**src/rtl/rhythm_pkg.sv**
```systemverilog
// Shared definitions for the rhythm game controller and the note spectrum
// generator: game state codes and the beat counter width.
package rhythm_pkg;

  localparam int BEAT_W = 10;

  localparam logic [3:0] SEL_SONG1 = 4'd0;
  localparam logic [3:0] SEL_SONG2 = 4'd1;
  localparam logic [3:0] PLAY1     = 4'd2;
  localparam logic [3:0] PLAY2     = 4'd3;
  localparam logic [3:0] ENDING    = 4'd4;
  localparam logic [3:0] PLAY1_PS  = 4'd5;
  localparam logic [3:0] PLAY1_PM  = 4'd6;
  localparam logic [3:0] PLAY2_PS  = 4'd7;
  localparam logic [3:0] PLAY2_PM  = 4'd8;

endpackage

```
**src/rtl/sat_counter.sv**
```systemverilog
// Up-counter that sticks at all-ones instead of wrapping. A clear takes
// priority over an increment in the same cycle.
module sat_counter #(
  parameter int W = 10
) (
  input  logic         clk,
  input  logic         rst,
  input  logic         clr,
  input  logic         inc,
  output logic [W-1:0] cnt
);

  // Count up on inc, hold once the maximum value is reached.
  always_ff @(posedge clk or posedge rst) begin
    if (rst)                     cnt <= '0;
    else if (clr)                cnt <= '0;
    else if (inc && cnt != '1)   cnt <= cnt + W'(1);
  end

endmodule

```
**src/rtl/rhythm_ctrl.sv**
```systemverilog
// Game flow controller for the rhythm game: song selection, play, pause
// menu and ending screen. Counts beats and player hits per song and emits
// a one-cycle step pulse to the note spectrum generator per played beat.
//
// state     | meaning
// ----------+---------------------------------------------------
// SEL_SONG1 | menu, song 1 highlighted
// SEL_SONG2 | menu, song 2 highlighted
// PLAY1     | song 1 running
// PLAY2     | song 2 running
// ENDING    | song finished, counters frozen for display
// PLAY1_PS  | song 1 paused, "resume" highlighted
// PLAY1_PM  | song 1 paused, "return to menu" highlighted
// PLAY2_PS  | song 2 paused, "resume" highlighted
// PLAY2_PM  | song 2 paused, "return to menu" highlighted
module rhythm_ctrl
  import rhythm_pkg::*;
#(
  parameter int SONG1_LEN = 128,
  parameter int SONG2_LEN = 160,
  parameter int SCORE_W   = 10
) (
  input  logic               clk,
  input  logic               rst,
  input  logic               btn_left,
  input  logic               btn_right,
  input  logic               btn_center,
  input  logic               beat_tick,
  input  logic               note_hit,
  output logic [3:0]         mode,
  output logic               start_sign,
  output logic [BEAT_W-1:0]  beat_cnt,
  output logic [SCORE_W-1:0] score
);

  localparam logic [BEAT_W-1:0] LAST1 = BEAT_W'(SONG1_LEN - 1);
  localparam logic [BEAT_W-1:0] LAST2 = BEAT_W'(SONG2_LEN - 1);

  logic [3:0]        state_q, state_d;
  logic [BEAT_W-1:0] beat_d;
  logic              start_d;
  logic              score_clr, score_inc;
  logic              nav;

  // Left and right pressed together are a single navigation event.
  assign nav = btn_left | btn_right;

  // Next-state and counter control; center always beats navigation and ticks.
  always_comb begin
    state_d   = state_q;
    beat_d    = beat_cnt;
    start_d   = 1'b0;
    score_clr = 1'b0;
    score_inc = 1'b0;
    case (state_q)
      SEL_SONG1: begin
        if (btn_center) begin
          state_d   = PLAY1;
          beat_d    = '0;
          score_clr = 1'b1;
        end else if (nav) begin
          state_d = SEL_SONG2;
        end
      end
      SEL_SONG2: begin
        if (btn_center) begin
          state_d   = PLAY2;
          beat_d    = '0;
          score_clr = 1'b1;
        end else if (nav) begin
          state_d = SEL_SONG1;
        end
      end
      PLAY1: begin
        score_inc = note_hit;
        if (btn_center) begin
          state_d = PLAY1_PS;
        end else if (beat_tick) begin
          start_d = 1'b1;
          beat_d  = beat_cnt + BEAT_W'(1);
          if (beat_cnt == LAST1) state_d = ENDING;
        end
      end
      PLAY2: begin
        score_inc = note_hit;
        if (btn_center) begin
          state_d = PLAY2_PS;
        end else if (beat_tick) begin
          start_d = 1'b1;
          beat_d  = beat_cnt + BEAT_W'(1);
          if (beat_cnt == LAST2) state_d = ENDING;
        end
      end
      ENDING: begin
        if (btn_center) state_d = SEL_SONG1;
      end
      PLAY1_PS: begin
        if (btn_center)  state_d = PLAY1;
        else if (nav)    state_d = PLAY1_PM;
      end
      PLAY1_PM: begin
        if (btn_center) begin
          state_d   = SEL_SONG1;
          beat_d    = '0;
          score_clr = 1'b1;
        end else if (nav) begin
          state_d = PLAY1_PS;
        end
      end
      PLAY2_PS: begin
        if (btn_center)  state_d = PLAY2;
        else if (nav)    state_d = PLAY2_PM;
      end
      PLAY2_PM: begin
        if (btn_center) begin
          state_d   = SEL_SONG2;
          beat_d    = '0;
          score_clr = 1'b1;
        end else if (nav) begin
          state_d = PLAY2_PS;
        end
      end
      default: state_d = SEL_SONG1;
    endcase
  end

  // State, beat count and step pulse registers.
  always_ff @(posedge clk or posedge rst) begin
    if (rst) begin
      state_q    <= SEL_SONG1;
      beat_cnt   <= '0;
      start_sign <= 1'b0;
    end else begin
      state_q    <= state_d;
      beat_cnt   <= beat_d;
      start_sign <= start_d;
    end
  end

  assign mode = state_q;

  sat_counter #(.W(SCORE_W)) u_score (
    .clk (clk),
    .rst (rst),
    .clr (score_clr),
    .inc (score_inc),
    .cnt (score)
  );

endmodule

```
**config.mk**
```make
export PLATFORM = asap7
export DESIGN_NAME = rhythm_ctrl
export DESIGN_NICKNAME = d
export VERILOG_FILES = /design/src/rtl/rhythm_pkg.sv /design/src/rtl/sat_counter.sv /design/src/rtl/rhythm_ctrl.sv
export SDC_FILE = /design/constraint.sdc
export NUM_CORES = 1
export LEC_CHECK = 0
export ABC_AREA = 1
export BUFFER_PORTS_ARGS = -buffer_cell BUFx2_ASAP7_75t_R
export CORE_MARGIN = 1
export CORE_UTILIZATION = 50
export CORNER = BC
export CTS_CLUSTER_DIAMETER = 25
export DETAILED_ROUTE_END_ITERATION = 8
export PLACE_DENSITY = 0.82
export SLEW_MARGIN = 20
export SYNTH_ARGS = -nofsm -noshare
export SYNTH_HDL_FRONTEND = slang
export SYNTH_SLANG_ARGS = --single-unit
```
**constraint.sdc**
```tcl
# times in ps, capacitances in fF
create_clock -name clk -period 260 [get_ports clk]
set_input_delay 39 -clock clk [delete_from_list [all_inputs] [get_ports clk]]
set_output_delay 39 -clock clk [all_outputs]
set_load 0.5 [all_outputs]
```
==> flow_metrics.tcl, run 1 <==
set metrics [dict create \
    skew_ps 3.49 \
    slowest_stage "DFFASRHQNx1" \
    post-route-period-util_pct 88.3 \
    rsz0062_at_grt "no" \
    cpMostUsedCell "NOR2x1" \
    clkSinkCount 25 \
    cpPeakStageDelay_ps 73 \
    r2r_end "beat_cnt[8]" \
    io_pins 32 \
    start_util_pct 52.7 \
    ff2ff_setup_slack_ps 30 \
    via_count 1976 \
    clkSlewWorstSetupHoldPaths_ps 33 \
    arrival_ps 256 \
    crit_type "flop to flop" \
    clockBufferDepth 2 \
    postCtsSetupRepairBufs 0 \
    syn-cell-area_um2 29.0 \
    hp-start "beat_tick" \
    worstReg2RegStart "mode[1]" \
    drive_above_1_share_pct 27.4 \
    max_slew.worst_pin.slew_ps 159 \
    wl_per_cell_um 1.49 \
    synthSimpleGateAreaFrac_pct 38.1 \
    die_area_um2 92.6 \
    synth_compound_area_share_pct 17.4 \
    yosysWarnings 1 \
    ctsHoldBuffers 0 \
    routed-wl-m3_um 242 \
    cts_tree "built" \
    p_leak_nw 17.4 \
    m2Wirelength_um 190 \
    stdcell_area_um2 33.7 \
    grt-ovfl-total 0 \
    startpoint_type "flop" \
    drcViolationCount 0 \
    routed_wl_um 494 \
    endpoint_kind "flop" \
    ys_seq_area_share_pct 32.6 \
    post_cts_resized 0 \
    grt_use_total_pct 7.12 \
    die_w_um 9.62 \
    final_nets 285 \
    placementRows 27 \
    place_area_um2 33.3 \
    drtAntennaViolNets 0 \
    via_per_inst 5.97 \
    cts-root-buf "BUFx2" \
    synthDistinctLibCells 24 \
    synth_comb_area_leader "simple AND/OR/NAND/NOR gates" \
    min_to "start_sign" \
    grt_max_degree 26 \
    die_h_um 9.62 \
    slew_headroom_pct 50.2 \
    ir_drop_mv 4.44 \
    areaGrowthSynthToFinish_pct 16.2 \
    grt_pass1_wl_um 836 \
    core_um2 55.1 \
    hpwl_um 393 \
    drt_iter0_drc 30 \
    hold_violations 0 \
    synth-adder-area-share_pct 0 \
    cts_made_buffers 3 \
    num_antenna_cells 0 \
    required_ps 287 \
    crit_path_max_fanout 8 \
    outcome "finished clean" \
    finalCriticalPeriod_ps 230 \
    yosys.area_share.xor_xnor_pct 2.76 \
    crit_chain "NOR2x1, NAND2x2, NOR2x2, AOI21x1, NOR2x1, NOR2x1, AND2x4" \
    routabilityCongestion 0.516 \
    p_per_area_mw_per_mm2 19100 \
    dr_wl_m4_um 49 \
    rr_worst_depth 7 \
    syn_avg_cell_area_um2 0.131 \
    hold_path.class "primary input to flop" \
    synth-seq-cells 25 \
    fmax_mhz 4350 \
    tns_ps 0 \
    cap_viol_max_count 0 \
    htree_levels 1 \
    dr.pass1.iters 2 \
    worstHoldPathCells 3 \
    slew_viol_final 0 \
    numPortBuffers 31 \
    final_cell_mix "NAND2x1 (34), BUFx2 (34), INVx1 (29), NOR2x1 (29)" \
    synthCells 222 \
    setup_viol 0 \
    insertion_delay_ps 38 \
    grt_pass1_vias 1871 \
    timing.hold.ws_ps 22.8 \
]
==> state kept, by name, summed over array words and instances (netlist names) <==
name	cells
beat_cnt	10
u_score.cnt	10
mode	4
start_sign	1
==> worst max path at each step <==
stage | from | to | slack, ps | depth (start not counted)
after global placement | mode[1] | beat_cnt[8] | 41 | 7
after floorplan | beat_cnt[0] | beat_cnt[8] | 63 | 8
after global routing | mode[1] | beat_cnt[8] | 22 | 7
final | mode[1] | beat_cnt[8] | 30 | 7
after CTS | mode[1] | beat_cnt[8] | 32 | 7
after detailed placement | mode[1] | beat_cnt[8] | 36 | 7
==> report_power, final <==
| part | total, mW | internal [mW] | switching, mW |
|---|---|---|---|
| logic | 0.380 | 0.147 | 0.233 |
| clock network | 0.0890 | 0.0421 | 0.0469 |
| registers | 0.176 | 0.131 | 0.0452 |
==> cell type report <==
class / instances / area (um^2)
repair buffers: 32 / 2.35
tie cells: 25 / 1.09
fillers: 311 / 21.4
flip-flops and latches: 25 / 9.48
well taps: 54 / 1.57
clock buffers: 4 / 0.452
inverters: 37 / 1.88
multi-input cells: 154 / 16.9
==> layer usage <==
layer / GRT usage (%) / share of wire, %
M7: 0 / 0
M6: 0 / 0
M5: 1.57 / 2.0
M4: 1.92 / 9.9
M3: 14.5 / 49
M2: 16.6 / 38
==> through the flow <==
stage	instances	power, mW	utilization [%]	worst slack (ps)
floorplan	246	0.523	-	63.0
global placement	327	0.558	60.4	40.5
detailed placement	327	0.561	60.4	36.5
CTS	331	0.649	61.2	32.3
global route	331	0.671	61.2	22.0
finish	331	0.646	61.2	30.4
==> logic make-up after synthesis <==
group	count (synthesis)
AOI/OAI and AO/OA	46
xor gates and xnor gates	5
buffers and inverters	42
DFF	25
other	1
and+or+nand+nor	103
==> worst max-delay path, delay by kind of cell (launching register included) <==
family	cells	cell delay [ps]
compound gates	1	31
simple gates	6	113
flops	1	73
==> Yosys cell counts <==
cell type / n / area share (%)
INVx1: 29 / 4.4
AOI22x1: 1 / 0.50
AND4x1: 1 / 0.35
TIEHIx1: 1 / 0.15
INVx6: 1 / 0.40
NAND3x1: 9 / 5.0
AND2x2: 3 / 0.90
INVx5: 2 / 0.70
NOR2x1: 29 / 8.7
NAND2x1: 34 / 10
NOR2x2: 7 / 3.5
AO21x1: 8 / 2.4
DFFASRHQNx1: 25 / 33
AND3x1: 4 / 1.2
AOI21x1: 11 / 4.4
OA21x2: 7 / 2.5
OAI21x1: 19 / 7.6
AND2x4: 3 / 1.5
NOR3x1: 5 / 2.8
INVx2: 5 / 1.0
BUFx6f: 5 / 2.5
NAND2x2: 7 / 3.5
XOR2x2: 5 / 2.8
OR4x1: 1 / 0.35
(Power assumes the default switching activity.)
==> run 2: changes to the inputs <==
--- a/config.mk
+++ b/config.mk
@@ -8,11 +8,12 @@
 export ABC_AREA = 1
 export BUFFER_PORTS_ARGS = -buffer_cell BUFx2_ASAP7_75t_R
 export CORE_MARGIN = 1
-export CORE_UTILIZATION = 50
+export CORE_UTILIZATION = 45
 export CORNER = BC
 export CTS_CLUSTER_DIAMETER = 25
 export DETAILED_ROUTE_END_ITERATION = 8
-export PLACE_DENSITY = 0.82
+export PLACE_DENSITY = 0.76
+export SETUP_SLACK_MARGIN = 10.0
 export SLEW_MARGIN = 20
 export SYNTH_ARGS = -nofsm -noshare
 export SYNTH_HDL_FRONTEND = slang
==> run 2 against run 1 <==
Net effect:
- fmax decreased by 1.1%
- worst setup slack worse by 2.6 ps
- register-to-register slack worse by 3 ps
- total power decreased by 0.42%
- die area grew 8.7%
- clock skew increased by 0.14 ps
- global-route usage shrank 0.94 points
- largest cell class unchanged
- highest routed layer unchanged
==> flow_metrics.tcl, run 2 (synthesized netlist as in run 1, its figures left out) <==
set metrics [dict create \
    ctsHoldBuffers 0 \
    via_per_inst 5.73 \
    io_pins 32 \
    grt_use_total_pct 6.18 \
    dp_slack_ps 33.7 \
    hp-start "beat_tick" \
    start_util_pct 46.4 \
    dp.cells 331 \
    wl_per_cell_um 1.43 \
    min_to "start_sign" \
    dr_wl_m4_um 41 \
    grt_pass1_wl_um 816 \
    startpoint_type "flop" \
    final_cell_mix "NAND2x1 (34), BUFx2 (34), INVx1 (29), NOR2x1 (29)" \
    drive_above_1_share_pct 27.4 \
    crit_type "flop to flop" \
    clockBufferDepth 2 \
    cap_viol_max_count 0 \
    core_um2 62.6 \
    num_antenna_cells 0 \
    cts_made_buffers 3 \
    rsz0062_at_grt "no" \
    clkSlewWorstSetupHoldPaths_ps 33 \
    final_nets 285 \
    slew_viol_final 0 \
    worstHoldPathCells 3 \
    die_h_um 10.0 \
    grt_max_degree 26 \
    ff2ff_setup_slack_ps 28 \
    via_count 1918 \
    dr.pass1.iters 2 \
    stdcell_area_um2 33.9 \
    outcome "finished clean" \
    power.total_mw 0.643 \
    numPortBuffers 31 \
    tns_ps 0 \
    htree_levels 1 \
    fmax_mhz 4310 \
    drt_iter0_drc 38 \
    hold_path.class "primary input to flop" \
    drcViolationCount 0 \
    grt-ovfl-total 0 \
    n_fill_cell 377 \
    m2Wirelength_um 187 \
    areaGrowthSynthToFinish_pct 16.6 \
    max_slew.worst_pin.slew_ps 159 \
    required_ps 287 \
    setup_viol 0 \
    grt_pass1_vias 1849 \
    endpoint_kind "flop" \
    die_w_um 10.0 \
    postCtsSetupRepairBufs 0 \
    hold_violations 0 \
    slew_headroom_pct 50.5 \
    seqCellArea_um2 9.48 \
    place_area_um2 33.4 \
    finalWorstSetupSlack_ps 27.8 \
    ir_drop_mv 5.45 \
    arrival_ps 259 \
    post_cts_resized 0 \
    p_per_area_mw_per_mm2 19000 \
    rr_worst_depth 7 \
    crit_path_max_fanout 8 \
    multi_input_area_um2 16.9 \
    insertion_delay_ps 38 \
    placementRows 29 \
    instances_no_fill 335 \
    p_leak_nw 17.4 \
    die_area_um2 101 \
    finalCriticalPeriod_ps 232 \
    routed-wl-m3_um 239 \
    worstReg2RegStart "mode[1]" \
    routabilityCongestion 0.502 \
    r2r_end "beat_cnt[8]" \
    drtAntennaViolNets 0 \
    cts-root-buf "BUFx2" \
    cts_tree "built" \
    clkSinkCount 25 \
    routed_wl_um 480 \
    hpwl_um 394 \
    post-route-period-util_pct 89.3 \
    skew_ps 3.63 \
]
run 2: metal layers:
| metal | up-vias | global-route usage (%) | part of all wire (%) |
|---|---|---|---|
| M7 | - | 0 | 0 |
| M6 | 0 | 0 | 0 |
| M5 | 0 | 1.40 | 2.5 |
| M4 | 16 | 1.80 | 8.5 |
| M3 | 91 | 12.8 | 50 |
| M2 | 1035 | 13.9 | 39 |
| M1 | 776 | - | - |
run 2: cell type report:
type,count,share of cell area [%]
tap,58,5.00
inverter,37,5.56
clock buffer,4,1.34
multi-input combinational,154,50.0
tie,25,3.23
timing repair buffer,32,6.93
sequential,25,28.0
run 2: how the worst max path moves through the flow:
stage,slack (ps),cells after the start,end,start
after global routing,20,7,beat_cnt[8],mode[1]
final,28,7,beat_cnt[8],mode[1]
after floorplan,63,8,beat_cnt[8],beat_cnt[0]
after CTS,29,7,beat_cnt[8],mode[1]
after global placement,40,7,beat_cnt[8],mode[1]
after detailed placement,34,7,beat_cnt[8],mode[1]
run 2: report_power, final:
part           switching (mW)  internal [mW]
Clock                  0.0455         0.0420
Sequential             0.0450          0.131
Combinational           0.233          0.147
run 2: critical path, cell delays in order (launching register included):
cell and delay (ps):
DFFASRHQNx1 73, NOR2x1 31, NAND2x2 20, NOR2x2 17
AOI21x1 31, NOR2x1 20, NOR2x1 12, AND2x4 15
run 2: metrics by stage:
| step | utilization (%) | hold slack (ps) |
|---|---|---|
| 6_report | 54.1 | 24.7 |
| 2_1_floorplan | - | 37.0 |
| 4_1_cts | 54.1 | 23.0 |
| 3_5_place_dp | 53.4 | 38.3 |
| 5_1_grt | 54.1 | 23.4 |
| 3_3_place_gp | 53.4 | 37.9 |
==> run 3: changes to the inputs <==
--- a/config.mk
+++ b/config.mk
@@ -13,6 +13,7 @@
 export CTS_CLUSTER_DIAMETER = 25
 export DETAILED_ROUTE_END_ITERATION = 8
 export PLACE_DENSITY = 0.76
+export REMOVE_ABC_BUFFERS = 1
 export SETUP_SLACK_MARGIN = 10.0
 export SLEW_MARGIN = 20
 export SYNTH_ARGS = -nofsm -noshare
==> run 3 against run 2 <==
Net effect:
- design area is the same
- count of clock-buffer cells in the layout is the same
- core utilization is the same
- global-route usage grew 0.28 points
- clock skew grew 0.19 ps
- critical endpoint unchanged
- worst hold slack lost 1.7 ps
- fmax grew 2.3%
- flip-flop and latch count is the same
- clock power grew 1%
- register-to-register slack gained 5 ps
- total power grew 0.24%
==> flow_metrics.tcl, run 3 (synthesized netlist as in run 1, its figures left out) <==
set metrics [dict create \
    multi_input_area_um2 16.9 \
    clockBufferDepth 2 \
    finalCriticalPeriod_ps 227 \
    power.total_mw 0.644 \
    clkSlewWorstSetupHoldPaths_ps 33 \
    startpoint_type "flop" \
    ir_drop_mv 4.60 \
    grt_pass1_wl_um 839 \
    via_count 1927 \
    n_fill_cell 376 \
    final_nets 285 \
    cap_viol_max_count 0 \
    m2_usage_pct 14.8 \
    hold_violations 0 \
    ctsHoldBuffers 0 \
    crit_path_max_fanout 8 \
    num_antenna_cells 0 \
    grt-ovfl-total 0 \
    skew_ps 3.82 \
    p_per_area_mw_per_mm2 19000 \
    wl_per_cell_um 1.49 \
    post-route-period-util_pct 87.3 \
    cts-root-buf "BUFx2" \
    slew_headroom_pct 48.8 \
    via_per_inst 5.75 \
    io_pins 32 \
    arrival_ps 255 \
    clkSinkCount 25 \
    tns_ps 0 \
    postCtsSetupRepairBufs 0 \
    outcome "finished clean" \
    numPortBuffers 31 \
    grt_use_total_pct 6.46 \
    cts_made_buffers 3 \
    drtAntennaViolNets 0 \
    endpoint_kind "flop" \
    seqCellArea_um2 9.48 \
    grt_max_degree 26 \
    post_cts_resized 0 \
    top_usage_layer "M2" \
    die_area_um2 101 \
    drive_above_1_share_pct 27.4 \
    drcViolationCount 0 \
    die_w_um 10.0 \
    slew_viol_final 0 \
    routed_wl_um 498 \
    p_leak_nw 17.4 \
    drt_iter0_drc 43 \
    cts_tree "built" \
    rsz0062_at_grt "no" \
    required_ps 288 \
    hold_path.class "primary input to flop" \
    htree_levels 1 \
    dr.pass1.iters 3 \
    dp_slack_ps 36.0 \
    setup_viol 0 \
    areaGrowthSynthToFinish_pct 16.6 \
    insertion_delay_ps 39 \
    postLayoutCoreUtil_pct 54.1 \
    routabilityCongestion 0.500 \
    m4_usage_pct 1.76 \
    fmax_mhz 4410 \
    finalWorstSetupSlack_ps 33.0 \
    start_util_pct 46.4 \
    crit_type "flop to flop" \
    final_cell_mix "NAND2x1 (34), BUFx2 (34), INVx1 (29), NOR2x1 (29)" \
    die_h_um 10.0 \
    hpwl_um 402 \
    grt_util_m3_pct 13.1 \
    placementRows 29 \
    core_um2 62.6 \
    max_slew.worst_pin.slew_ps 164 \
    grt_pass1_vias 1876 \
]
[run 3: cell counts in the layout (fill, tap and decap cells not counted)]
No cell type changed its count.
[run 3: power by group]
part	switching [mW]	leakage, nW	internal [mW]
combinational	0.232	14.5	0.147
clock	0.0469	0.359	0.0421
sequential	0.0452	2.56	0.131
[run 3: worst paths after layout]
check | start | to | slack (ps) | cells past startpoint
min | beat_tick | start_sign | 23 | 3
max in group asynchronous | rst | beat_cnt[4] | 196 | 2
max reg2reg | mode[1] | beat_cnt[8] | 33 | 7
max | mode[1] | beat_cnt[8] | 33 | 7
min in group asynchronous | rst | u_score.cnt[1] | 39 | 2
min reg2reg | u_score.cnt[7] | u_score.cnt[7] | 40 | 1
[run 3: layout make-up]
type                       count  share of cell area, %
timing repair buffer          32                   6.93
tie                           25                   3.23
inverter                      37                   5.56
clock buffer                   4                   1.34
tap                           58                   5.00
multi-input combinational    154                   50.0
sequential                    25                   28.0
[run 3: critical path: stages, from the launching register on]
cell and delay, ps:
DFFASRHQNx1 73, NOR2x1 31, NAND2x2 20, NOR2x2 16
AOI21x1 30, NOR2x1 19, NOR2x1 11, AND2x4 15
[run 3: stage by stage]
stage	area, um^2	cells	hold WS [ps]
after floorplan	29.4	241	37.0
after global placement	33.4	331	38.0
after detailed placement	33.4	331	39.3
after CTS	33.9	335	22.2
after global routing	33.9	335	21.9
final	33.9	335	23.0
[run 3: routing by layer]
metal | share of wire, % | wire length [um]
M2 | 40 | 201
M4 | 6.6 | 33
M6 | 0 | 0
M5 | 2.2 | 11
M7 | 0 | 0
M3 | 50 | 251
